[src/rtl/fb_reader.sv]
// Wishbone classic read master that streams the framebuffer in raster order
// into the write port of the pixel FIFO, pacing on the FIFO almost-full flag.
module fb_reader #(
  parameter int          HDISP    = 800,
  parameter int          VDISP    = 480,
  parameter logic [31:0] BASE_ADR = 32'h0000_0000
) (
  input  logic        clk,
  input  logic        rst_n,
  input  logic        enable,
  input  logic        frame_start,
  output logic        wb_cyc,
  output logic        wb_stb,
  output logic        wb_we,
  output logic [3:0]  wb_sel,
  output logic [2:0]  wb_cti,
  output logic [1:0]  wb_bte,
  output logic [31:0] wb_adr,
  input  logic        wb_ack,
  input  logic [31:0] wb_dat_sm,
  output logic [31:0] fifo_wdata,
  output logic        fifo_write,
  input  logic        fifo_walmost_full,
  output logic        frame_done,
  output logic        busy
);

  localparam int NWORDS = HDISP * VDISP;
  localparam int CW     = $clog2(NWORDS);
  localparam logic [CW-1:0] LAST_CNT = CW'(NWORDS - 1);

  localparam logic [1:0] IDLE = 2'd0;
  localparam logic [1:0] READ = 2'd1;
  localparam logic [1:0] HOLD = 2'd2;

  logic [1:0]    state;
  logic [CW-1:0] count;
  logic          restart;

  // Strobe follows the state directly so it drops the instant reset asserts.
  assign wb_cyc = (state == READ);
  assign wb_stb = (state == READ);
  assign wb_we  = 1'b0;
  assign wb_sel = 4'b1111;
  assign wb_cti = 3'b000;
  assign wb_bte = 2'b00;
  assign busy   = (state != IDLE);

  always_ff @(posedge clk or negedge rst_n) begin
    if (!rst_n) begin
      state      <= IDLE;
      count      <= '0;
      wb_adr     <= BASE_ADR;
      restart    <= 1'b0;
      fifo_write <= 1'b0;
      fifo_wdata <= '0;
      frame_done <= 1'b0;
    end else begin
      fifo_write <= 1'b0;
      frame_done <= 1'b0;
      case (state)
        IDLE: begin
          if (frame_start) begin
            count  <= '0;
            wb_adr <= BASE_ADR;
          end
          if (enable) state <= fifo_walmost_full ? HOLD : READ;
        end
        HOLD: begin
          if (frame_start) begin
            count  <= '0;
            wb_adr <= BASE_ADR;
          end
          if (!enable)                 state <= IDLE;
          else if (!fifo_walmost_full) state <= READ;
        end
        READ: begin
          if (wb_ack) begin
            if (restart || frame_start) begin
              // Resync: the completing word belongs to the old position, drop it.
              count   <= '0;
              wb_adr  <= BASE_ADR;
              restart <= 1'b0;
              state   <= IDLE;
            end else begin
              fifo_write <= 1'b1;
              fifo_wdata <= wb_dat_sm;
              if (count == LAST_CNT) begin
                count      <= '0;
                wb_adr     <= BASE_ADR;
                frame_done <= 1'b1;
              end else begin
                count  <= count + CW'(1);
                wb_adr <= wb_adr + 32'd4;
              end
              if (!enable)                state <= IDLE;
              else if (fifo_walmost_full) state <= HOLD;
            end
          end else if (frame_start) begin
            restart <= 1'b1;
          end
        end
        default: state <= IDLE;
      endcase
    end
  end

endmodule

[config.mk]
export PLATFORM = asap7
export DESIGN_NAME = fb_reader
export DESIGN_NICKNAME = d
export VERILOG_FILES = /design/src/rtl/fb_reader.sv
export SDC_FILE = /design/constraint.sdc
export NUM_CORES = 1
export LEC_CHECK = 0
export ABC_CLOCK_PERIOD_IN_PS = 240
export BUFFER_PORTS_ARGS = -buffer_cell BUFx4_ASAP7_75t_R
export CAP_MARGIN = 10
export CORE_MARGIN = 1
export CORE_UTILIZATION = 57
export CORNER = BC
export CTS_BUF_LIST = BUFx8_ASAP7_75t_R
export CTS_CLUSTER_SIZE = 28
export DETAILED_ROUTE_END_ITERATION = 8
export HOLD_SLACK_MARGIN = 3.0
export PLACE_DENSITY = 0.89
export SYNTH_ARGS = -nofsm -noshare
export SYNTH_HDL_FRONTEND = slang
export SYNTH_SLANG_ARGS = --single-unit
[constraint.sdc]
# times in ps, capacitances in fF
create_clock -name clk -period 240 [get_ports clk]
set_clock_uncertainty 5 [all_clocks]
set_input_delay 24 -clock clk [delete_from_list [all_inputs] [get_ports clk]]
set_output_delay 24 -clock clk [all_outputs]
set_load 5 [all_outputs]
=== After elaboration in Yosys (flattened, before gate mapping) ===
Cells that the tools add are included.
Widths: inputs -> output; s select.

* Register bits: 88
* Bits in latches: 0
* Memory bits (writable): 0
* Bits in read-only memories: 0
* Bits of input ports: 38
* Output and inout port bits: 79
* Logic and storage cells: 58
* Memories: 0

* Add/sub/neg operators: 2
* Multiply operators: 0
* Div/mod/pow operators: 0
* $lt $le $gt $ge: 0
* Equality and inequality tests: 9
* Shift operators: 0
* Mux-type cells: 29
* Bitwise gates (word level): 1
* Reduce and logical (&&, ||, !) cells: 10

{| class="wikitable"
|+ Operator list
! kind !! number
|-
| $mux 32 || 4
|-
| $mux 19 || 4
|-
| $pmux 32 s2 || 1
|-
| $pmux 19 s2 || 1
|-
| $add 32x3->32 const B || 1
|-
| $add 19x1->19 const B || 1
|-
| $eq 19x19->1 const B || 1
|-
| $mux 2 || 8
|-
| $mux 1 || 10
|-
| $reduce_and 3->1 || 3
|-
| $ne 2x1->1 const B || 3
|-
| $pmux 2 s3 || 1
|-
| $reduce_bool 2->1 || 3
|-
| $ne 4x2->1 const B || 1
|-
| $reduce_and 4->1 || 1
|-
| $ne 3x3->1 const B || 1
|-
| $eq 2x1->1 const B || 1
|-
| $eq 2x2->1 const B || 1
|-
| $logic_not 2->1 || 1
|-
| $ne 2x2->1 const B || 1
|-
| $reduce_or 2->1 || 1
|-
| $logic_or 1x1->1 || 1
|-
| $not 1->1 || 1
|}

=== Logic depth before layout (Yosys ltp) ===
Gate-level depths: netlist of the first run.

* Depth in word-level cells: 5
* Depth in mapped cells: 8
* Mapped depth without buffers: 5

=== Worst setup path after synthesis of the first run ===
OpenSTA, ideal clock, no wires.

* Path kind: reg2reg
* Start point: reg count[4]
* End point: reg count[14]
* Library setup time: 14.6 ps
* Data arrival time: 197.9 ps
* Required time: 220.4 ps
* Path slack: 22.5 ps
* Cell stages (with the launch flop): 6
* Path buffers: 0
* Clock period less this slack: 217.5 ps
* Cells stage by stage: DFFASRHQNx1 -> OR4x1 -> OR4x1 -> OR5x1 -> XOR2x2 -> AND2x2

* Cells in the longest elaborated chain, start to end: 5
* Elaborated cells between the ends (all ways): 6
* Classes of those cells: add/sub: 1; eq/ne: 1; mux: 4

{| class="wikitable"
|+ Ends and longest elaborated chain
! item !! line !! RTL
|-
| start, declared || 37 || <nowiki>logic [CW-1:0] count;</nowiki>
|-
| start signal, assigned || 93 || <nowiki>count <= count + CW'(1);</nowiki>
|-
| $add 19x1->19 / $eq 19x19->1 (equally long branches) || 93, 88 ||
|-
| $mux 19 * || 88 || <nowiki>if (count == LAST_CNT) begin</nowiki>
|-
| $mux 19 * || 79 || <nowiki>if (restart || frame_start) begin</nowiki>
|-
| $mux 19 * || 78 || <nowiki>if (wb_ack) begin</nowiki>
|-
| $pmux 19 s2 * || 61 || <nowiki>case (state)</nowiki>
|}

Every way passes the cells marked *; elsewhere a longest branch is shown, timed or not. The select of a mux whose other input is x is not followed.
A chain may end at the register's enable or synchronous reset.

=== Final worst setup path of the first run ===
* Start point: reg state[0]
* End point: reg wb_adr[11]

* Cells in the longest elaborated chain, start to end: 4
* Elaborated cells between the ends (all ways): 9
* Classes of those cells: eq/ne: 4; mux: 1; reduce/logical: 4

{| class="wikitable"
|+ Ends and longest elaborated chain
! item !! line !! RTL
|-
| start, declared || 36 || <nowiki>logic [1:0] state;</nowiki>
|-
| start signal, assigned || 67 || <nowiki>if (enable) state <= fifo_walmost_full ? HOLD : READ;</nowiki>
|-
| $eq 2x2->1 / $logic_not 2->1 (equally long branches) || 61 ||
|-
| $reduce_or 2->1 (no line) || - ||
|-
| $ne 2x1->1 (no line) / $reduce_bool 2->1 (equally long branches) || - ||
|-
| $reduce_and 3->1 (no line) || - ||
|-
| end signal, assigned || 94 || <nowiki>wb_adr <= wb_adr + 32'd4;</nowiki>
|-
| end, declared || 18 || <nowiki>output logic [31:0] wb_adr,</nowiki>
|}

Parallel ways exist; a longest one is shown, timed or not.

==> results of run 1 <==
## registers in the layout (all words and copies together), names as in the netlist
| register | flops |
|---|---|
| wb_adr | 30 |
| frame_done | 1 |
| count | 19 |
| restart | 1 |
| fifo_write | 1 |
| state | 2 |
| fifo_wdata | 32 |
## per-layer routing
layer  up-vias  GRT usage  wire length, µm
M5           2     0.0383               59
M7           -          0                0
M2        2741      0.248              459
M3         456      0.224              718
M1        1885          -                -
M6           0          0                0
M4          76     0.0239              175
## worst paths after layout
kind                                                   end  slack, ps  depth (start not counted)
worst max-delay path                wb_adr[11]$_DFFE_PN0P_         13                          6
min in group asynchronous       fifo_wdata[21]$_DFFE_PN0P_         12                          2
max in group asynchronous           wb_adr[18]$_DFFE_PN0P_        172                          2
worst min register to register         restart$_DFFE_PN0P_         35                          1
worst min-delay path                  state[1]$_DFFE_PN0P_          6                          2
worst max register to register      wb_adr[11]$_DFFE_PN0P_         13                          6
## worst register-to-register path, stage delays in order (launching register included)
cell	delay, ps
DFFASRHQNx1	59
INVx1	24
AND3x1	28
AO21x1	19
OAI21x1	33
BUFx6f	31
AND2x2	24
## stage by stage
step,cells,power [mW]
2_1_floorplan,561,1.22
3_3_place_gp,727,1.49
3_5_place_dp,727,1.51
4_1_cts,777,1.92
5_1_grt,778,1.98
6_report,778,1.92
## cells in the final DEF (no fill, tap or decap), types with 24 or more instances in the layout
master / netlist / routed
OR4x1: 35 / 35
DFFASRHQNx1: 86 / 86
BUFx2: 28 / 35
AO21x1: 33 / 33
BUFx4: 0 / 104
NOR2x1: 33 / 33
INVx1: 70 / 70
AND3x1: 25 / 25
AND2x2: 24 / 24
OR3x1: 26 / 26
TIEHIx1: 1 / 90
## cell type report
class	instances	area share
clock buffer	9	0.0181
clock inverter	7	0.0102
inverter	70	0.0352
multi-input combinational	273	0.313
sequential	86	0.375
tap	78	0.0262
tie	98	0.0493
timing repair buffer	157	0.172
## cells by family (layout without fill, tap and decap cells)
kind of cell | count (synthesis) | after routing
AND/OR/NAND/NOR | 189 | 189
buffers and inverters | 104 | 243
flip-flops | 86 | 86
AO/OA/AOI/OAI | 64 | 64
XOR/XNOR | 20 | 20
other | 2 | 98
## power by group
part | internal, mW | leakage, nW | switching [mW]
combinational | 0.391 | 32.5 | 0.442
sequential | 0.582 | 9.19 | 0.100
clock | 0.191 | 1.89 | 0.214
total | 1.16 | 43.6 | 0.757
## repair_timing
| item | in CTS | in global routing |
|---|---|---|
| hold buffers | 34 | 1 |
| hold endpoints to repair | 34 | 2 |
| setup buffers | 0 | 0 |
==> impl_results.md, run 1 <==
* VDD IR-drop max at 15000 µV
* Sequential cell area at 32.6 µm²
* Share of cells above drive strength 1 at 0.347
* Crit path DAT at 259 ps
* R2R Path Start: state[0]$_DFFE_PN0P_
* Adder-Cell Fraction of Synth Area at 0
* Synth async-reset ratio at 1.00
* Full die area at 162 µm²
* Ports at 117
* Slew @ Worst Pin at 176 ps
* CP Launch Type: flip-flop
* Pwr dens at 22100 mW/mm²
* Fraction of the mapped netlist area in simple logic gates at 0.267
* Part of the cycle the worst path needs at 0.947
* First drt pass iteration count at 4
* Net count, final at 733
* Die span in y at 12.7 µm
* Syn. warnings at 1
* CP bufs+invs at 2
* Overflow after GRT at 0
* Multi-input logic area at 27.2 µm²
* Clk Latency, worst-skew pair at 41 ps
* Crit. End Element: flip-flop
* Setup WS post-layout at 12.6 ps
* Yosys reg bits at 86
* Layout area overhead at 32.5%
* First-pass GRT wire length at 2.32 mm
* Setup WS pre-CTS at 18.0 ps
* Post-DP Area at 81.9 µm²
* Family with the most delay on the worst path: flip-flops
* Synth area leader: DFFASRHQNx1
* CP required at 272 ps
* Netlist Area Pre-Place at 65.6 µm²
* Total GRT Usage at 0.109
* Design area at 86.9 µm²
* Final setup viols at 0
* Crit. Startpoint: state[0]$_DFFE_PN0P_
* Crit-path cells: INVx1 -> AND3x1 -> AO21x1 -> OAI21x1 -> BUFx6f -> AND2x2
* Post-DP HPWL at 1.03 mm
* Critical path's slowest cell: DFFASRHQNx1
* Fillers at 487
* Number of distinct library cells after synthesis at 28
* Fin. max-slew vios at 0
* Via density at 6.63
* # diodes at 0
* Clock root buffer master: BUFx8
* Compound-Gate Fraction of Synth Area at 0.0985
* Fin Setup TNS at 0 ps
* Most used DFF post-synth: DFFASRHQNx1
* Fin util at 0.772
* Register area share after synthesis at 0.497
* Starting Density at 0.582
* Final wirelength at 1.41 mm
* Number of nets with antenna violations after routing at 0
* DR WL/cell at 1.82 µm
* Hold Vio Cnt, Final at 0
* Cell leakage power at 43.6 nW
* Slew headroom at 0.451
* Status: complete, no violations
* Final min period at 227 ps
* Vias in the first global route at 4798
* Htree depth at 3
* DRC violations left at 0
* Most numerous cell in the Yosys netlist: DFFASRHQNx1
* CTS sink cnt at 86
* Cells after Synth at 465
* Max-cap violation count at 0
* Worst-path clk slew at 14 ps
* Fin Hold WS at 5.65 ps
* # resized after CTS at 0
* Initial DRC count at 103
* RSZ-0062 raised after global routing: false
* Hold crit path type: in2reg
* Via Count at 5160
* Clock tree from TritonCTS: built
* Worst Setup Path Type: reg2reg
* Synthesized area per cell at 0.141 µm²
* Crit-path max FO at 26
* XOR/XNOR share of the synthesized area at 0.0492
* Num CTS Buffers at 9
* Hold path startpoint: fifo_walmost_full
* Port Buffers at 104
* Ranking of synthesized cells by area: DFFASRHQNx1 50%, OR4x1 5.4%, INVx1 4.7%
* Fmax at 4400 MHz
* Die Width at 12.7 µm
* Num rows at 39
* Max stage delay on crit path at 59 ps
* Final RePlAce weighted congestion at 0.527
* Largest family of logic cells by synthesized area: simple AND/OR/NAND/NOR gates
* Placeable Area at 113 µm²
* Share of the synthesized area in the top cell type at 0.497
* Synth cell count leaders: 86 x DFFASRHQNx1, 70 x INVx1, 35 x OR4x1
* Pin count of the biggest net entering global routing at 87
* Clock Tree Buf Depth at 2
Power figures use the tool's default switching activity.
==> run 2, diff against run 1 <==
CELL_PAD_IN_SITES_DETAIL_PLACEMENT = 1   (was unset)
CELL_PAD_IN_SITES_GLOBAL_PLACEMENT = 2   (was unset)
CORE_UTILIZATION = 37   (was 57)
==> impl_results.md, run 2 (synthesis gave the netlist of run 1 again) <==
* Layout area overhead at 33.1%
* Clock root buffer master: BUFx8
* Share of cells above drive strength 1 at 0.346
* Setup WS pre-CTS at 14.7 ps
* Fin. max-slew vios at 0
* Max-cap violation count at 0
* Worst path most repeated cell: OR4x1
* Clock tree from TritonCTS: built
* Worst Setup Path Type: reg2reg
* Full die area at 234 µm²
* Critical path's slowest cell: DFFASRHQNx1
* Final wirelength at 1.52 mm
* CP Launch Type: flip-flop
* Number of nets with antenna violations after routing at 0
* Commonest cells after routing, fill and taps aside: 104 x BUFx4, 90 x TIEHIx1, 86 x DFFASRHQNx1
* Num CTS Buffers at 9
* Regs by FF count: fifo_wdata (32), wb_adr (30), count (19)
* Hold Vio Cnt, Final at 0
* Pin count of the biggest net entering global routing at 87
* Total GRT Usage at 0.0814
* DRC violations left at 0
* First drt pass iteration count at 4
* Part of the cycle the worst path needs at 0.948
* VDD IR-drop max at 4780 µV
* DR WL/cell at 1.91 µm
* Placeable Area at 176 µm²
* # resized after CTS at 0
* Slew headroom at 0.480
* Fin Hold WS at 5.03 ps
* Setup WS post-layout at 12.4 ps
* Final min period at 228 ps
* Initial DRC count at 127
* Starting Density at 0.373
* Cells on worst reg2reg path at 5
* Post-DP HPWL at 1.09 mm
* Most flops, register: fifo_wdata
* Crit. Startpoint: count[4]$_DFFE_PN0P_
* Crit-path cells: OR4x1 -> OR4x1 -> OR5x1 -> XOR2x2 -> AND2x2
* R2R Path Start: count[4]$_DFFE_PN0P_
* R2r endpoint: count[14]$_DFFE_PN0P_
* Slew @ Worst Pin at 166 ps
* Status: complete, no violations
* Clock Tree Buf Depth at 2
* # diodes at 0
* Switching power total at 0.752 mW
* Overflow after GRT at 0
* Cell leakage power at 43.4 nW
* Min-Delay Endpoint: fifo_wdata[4]$_DFFE_PN0P_
* Final RePlAce weighted congestion at 0.556
* Net count, final at 732
* Commonest non-fill, non-tap cell in the layout: BUFx4
* Fmax at 4390 MHz
* Via density at 6.23
* Die Width at 15.3 µm
* CTS sink cnt at 86
* Hold path startpoint: wb_dat_sm[4]
* Crit path DAT at 251 ps
* Post-CTS Hold Fix Bufs at 34
* Max stage delay on crit path at 50 ps
* Hold Path Depth at 3
* Port Buffers at 104
* Max reg flops at 32
* Setup Buffers After CTS at 0
* Hold crit path type: in2reg
* Crit. End Element: flip-flop
* R2R setup slack at 12 ps
* Htree depth at 3
* Fin Setup TNS at 0 ps
* Crit-path max FO at 6
* Comb power frac at 0.432
* Clk Latency, worst-skew pair at 43 ps
* Clock power frac at 0.214
* Die span in y at 15.3 µm
* Via Count at 4964
* Worst-path clk slew at 16 ps
* Design Power at 1.91 mW
* Internal power at 1.16 mW
* Ports at 117
* First-pass GRT wire length at 2.44 mm
* Pwr dens at 21900 mW/mm²
* Net Sw Frac at 0.393
* RSZ-0062 raised after global routing: false
* CP required at 263 ps
* Final setup viols at 0
* Register share of total power at 0.355
* Num rows at 49
* Design area at 87.3 µm²
* Vias in the first global route at 4849
* Post-DP Area at 82.2 µm²
## run 2: cell count changes in the layout (fill, tap and decap cells not counted)
cell / delta
BUFx2: +1
BUFx3: -1
BUFx6f: -1
CKINVDCx5p33: +1
CKINVDCx6p67: -1
INVx2: -1
INVx3: +1
## run 2: stage by stage
| step | instances | utilization |
|---|---|---|
| after floorplan | 561 | - |
| after global placement | 745 | 0.468 |
| after detailed placement | 745 | 0.468 |
| after CTS | 795 | 0.496 |
| after global routing | 797 | 0.497 |
| final | 797 | 0.497 |
## run 2: cell type report
cell class	count	area (µm²)
flip-flops and latches	86	32.6
fillers	1208	88.5
inverters	70	3.06
clock inverters	7	0.875
repair buffers	156	14.8
well taps	98	2.86
tie cells	98	4.29
clock buffers	9	1.57
multi-input cells	273	27.2
## run 2: critical path: cells and delay by family, from the launching register on
kind                      cells  cell delay, ps
and+or+nand+nor               4             133
xor gates and xnor gates      1              25
DFF                           1              50
## run 2: how the worst max path moves through the flow
stage / to / slack (ps) / cells after the start
floorplan: count[14]$_DFFE_PN0P_ / 22 / 5
global placement: count[14]$_DFFE_PN0P_ / 17 / 5
detailed placement: count[14]$_DFFE_PN0P_ / 15 / 5
CTS: count[14]$_DFFE_PN0P_ / 12 / 5
global route: count[14]$_DFFE_PN0P_ / 7 / 5
finish: count[14]$_DFFE_PN0P_ / 12 / 5
## run 2: layer usage
metal  wire length [µm]  vias to the layer above  GRT usage  part of all wire
M1                    -                     1883          -                 -
M2                  605                     2763      0.191              0.40
M3                  727                      261      0.158              0.48
M4                  131                       57     0.0202             0.086
M5                   60                        0     0.0320             0.039
M6                    0                        0          0                 0
M7                    0                        -          0                 0
## run 2: power by group through the flow
| stage | Combinational [mW] | Clock (mW) | Sequential (mW) |
|---|---|---|---|
| finish | 0.825 | 0.408 | 0.678 |
| detailed placement | 0.813 | 0 | 0.688 |
| CTS | 0.828 | 0.418 | 0.678 |
| global route | 0.860 | 0.434 | 0.686 |
| floorplan | 0.542 | 0 | 0.679 |
| global placement | 0.805 | 0 | 0.685 |
==> run 3, diff against run 2 <==
--- a/config.mk
+++ b/config.mk
@@ -7,3 +7,3 @@
 export LEC_CHECK = 0
-export ABC_CLOCK_PERIOD_IN_PS = 240
+export ABC_CLOCK_PERIOD_IN_PS = 263
 export BUFFER_PORTS_ARGS = -buffer_cell BUFx4_ASAP7_75t_R
@@ -13,3 +13,3 @@
 export CORE_MARGIN = 1
-export CORE_UTILIZATION = 37
+export CORE_UTILIZATION = 40
 export CORNER = BC
@@ -19,3 +19,3 @@
 export HOLD_SLACK_MARGIN = 3.0
-export PLACE_DENSITY = 0.89
+export PLACE_DENSITY = 0.95
 export SYNTH_ARGS = -nofsm -noshare
==> constraint.sdc (replaced) <==
# times in ps, capacitances in fF
create_clock -name clk -period 263 [get_ports clk]
set_clock_uncertainty 5 [all_clocks]
set_input_delay 26.3 -clock clk [delete_from_list [all_inputs] [get_ports clk]]
set_output_delay 26.3 -clock clk [all_outputs]
set_load 2 [all_outputs]
==> impl_results.md, run 3 (synthesis gave the netlist of run 1 again) <==
* Worst-path clk slew at 14 ps
* Non-Filler Instances at 789
* First drt pass iteration count at 3
* Overflow after GRT at 0
* Placed cell count at 739
* Cell leakage power at 42.5 nW
* Final setup viols at 0
* Part of the cycle the worst path needs at 0.891
* Worst Setup Path Type: reg2reg
* Clock root buffer master: BUFx8
* R2R setup slack at 29 ps
* Pin count of the biggest net entering global routing at 87
* Fin Setup TNS at 0 ps
* Fmax at 4270 MHz
* Net count, final at 728
* Crit path DAT at 257 ps
* Pwr dens at 18700 mW/mm²
* Share of cells above drive strength 1 at 0.342
* Starting Density at 0.405
* Die Width at 14.8 µm
* Port Buffers at 104
* Ports at 117
* VDD IR-drop max at 5280 µV
* Vias in the first global route at 4777
* Crit. End Element: flip-flop
* M2 WL at 592 µm
* Fin. max-slew vios at 0
* Most flops, register: fifo_wdata
* Via Count at 4971
* Max-cap violation count at 0
* CP required at 286 ps
* Final RePlAce weighted congestion at 0.580
* Clock Tree Buf Depth at 2
* Num CTS Buffers at 9
* Layout area overhead at 32.0%
* M3 WL at 761 µm
* CP Launch Type: flip-flop
* Final wirelength at 1.54 mm
* RSZ-0062 raised after global routing: false
* DRC violations left at 0
* Num rows at 47
* Die span in y at 14.8 µm
* Hold crit path type: in2async
* Crit-path max FO at 26
* Hold Vio Cnt, Final at 0
* CTS sink cnt at 86
* Post-DP HPWL at 1.11 mm
* Via density at 6.30
* # resized after CTS at 0
* DR WL/cell at 1.95 µm
* First-pass GRT wire length at 2.40 mm
* R2R Path Start: state[1]$_DFFE_PN0P_
* Full die area at 219 µm²
* Fillers at 1157
* Placeable Area at 162 µm²
* Total GRT Usage at 0.0858
* Commonest cells after routing, fill and taps aside: 104 x BUFx4, 90 x TIEHIx1, 86 x DFFASRHQNx1
* Clk Latency, worst-skew pair at 43 ps
* Number of nets with antenna violations after routing at 0
* M4 Wirelength at 136 µm
* Clock tree from TritonCTS: built
* # diodes at 0
* Fin Hold WS at 0.850 ps
* Max reg flops at 32
* R2r endpoint: wb_adr[10]$_DFFE_PN0P_
* Setup Buffers After CTS at 0
* Commonest non-fill, non-tap cell in the layout: BUFx4
* Final min period at 234 ps
* Slew headroom at 0.395
* Initial DRC count at 142
* Cells on worst reg2reg path at 6
* Slew @ Worst Pin at 193 ps
* Status: complete, no violations
* Post-CTS Hold Fix Bufs at 33
* Htree depth at 3
* Regs by FF count: fifo_wdata (32), wb_adr (30), count (19)
[run 3: cell count changes in the layout (fill, tap and decap cells not counted)]
| cell | change |
|---|---|
| BUFx2 | -2 |
| INVx2 | +2 |
| BUFx3 | -1 |
| BUFx6f | -1 |
| CKINVDCx5p33 | -1 |
| INVx3 | -1 |
[run 3: layout make-up]
cell class / instances / area [µm²] / area share
well taps: 94 / 2.74 / 0.0317
clock buffers: 9 / 1.57 / 0.0182
flip-flops and latches: 86 / 32.6 / 0.377
clock inverters: 7 / 0.598 / 0.00691
inverters: 70 / 3.06 / 0.0354
tie cells: 98 / 4.29 / 0.0496
multi-input cells: 273 / 27.2 / 0.315
repair buffers: 152 / 14.4 / 0.167
[run 3: worst max-delay path by stage]
stage	from	to	cells after the start
2_1_floorplan	count[4]$_DFFE_PN0P_	count[14]$_DFFE_PN0P_	5
3_3_place_gp	state[1]$_DFFE_PN0P_	wb_adr[10]$_DFFE_PN0P_	6
3_5_place_dp	state[1]$_DFFE_PN0P_	wb_adr[10]$_DFFE_PN0P_	6
4_1_cts	state[1]$_DFFE_PN0P_	wb_adr[10]$_DFFE_PN0P_	6
5_1_grt	state[1]$_DFFE_PN0P_	wb_adr[10]$_DFFE_PN0P_	6
6_report	state[1]$_DFFE_PN0P_	wb_adr[10]$_DFFE_PN0P_	6
[run 3: critical path, stage by stage (launching register included)]
cell	delay [ps]
DFFASRHQNx1	56
NAND2x1	9
OA21x2	41
BUFx3	33
OR4x1	31
XNOR2x2	22
AND2x2	14
[run 3: per-layer routing]
| metal | part of all wire | track usage |
|---|---|---|
| M7 | 0 | 0 |
| M6 | 0 | 0 |
| M5 | 0.030 | 0.0233 |
| M4 | 0.088 | 0.0251 |
| M3 | 0.50 | 0.173 |
| M2 | 0.39 | 0.197 |
[run 3: power breakdown]
part           internal (mW)  leakage (nW)  total (mW)  switching [mW]
Combinational          0.354          31.5       0.638           0.285
Sequential             0.531          9.19       0.620          0.0887
Clock                  0.171          1.81       0.362           0.192
[run 3: stage by stage]
stage / utilization / power (mW) / cell area, µm² / worst slack [ps]
floorplan: - / 0.991 / 69.8 / 45.5
global placement: 0.506 / 1.24 / 81.9 / 37.3
detailed placement: 0.506 / 1.25 / 81.9 / 34.0
CTS: 0.534 / 1.62 / 86.4 / 31.0
global route: 0.535 / 1.67 / 86.5 / 23.9
finish: 0.535 / 1.62 / 86.5 / 28.8
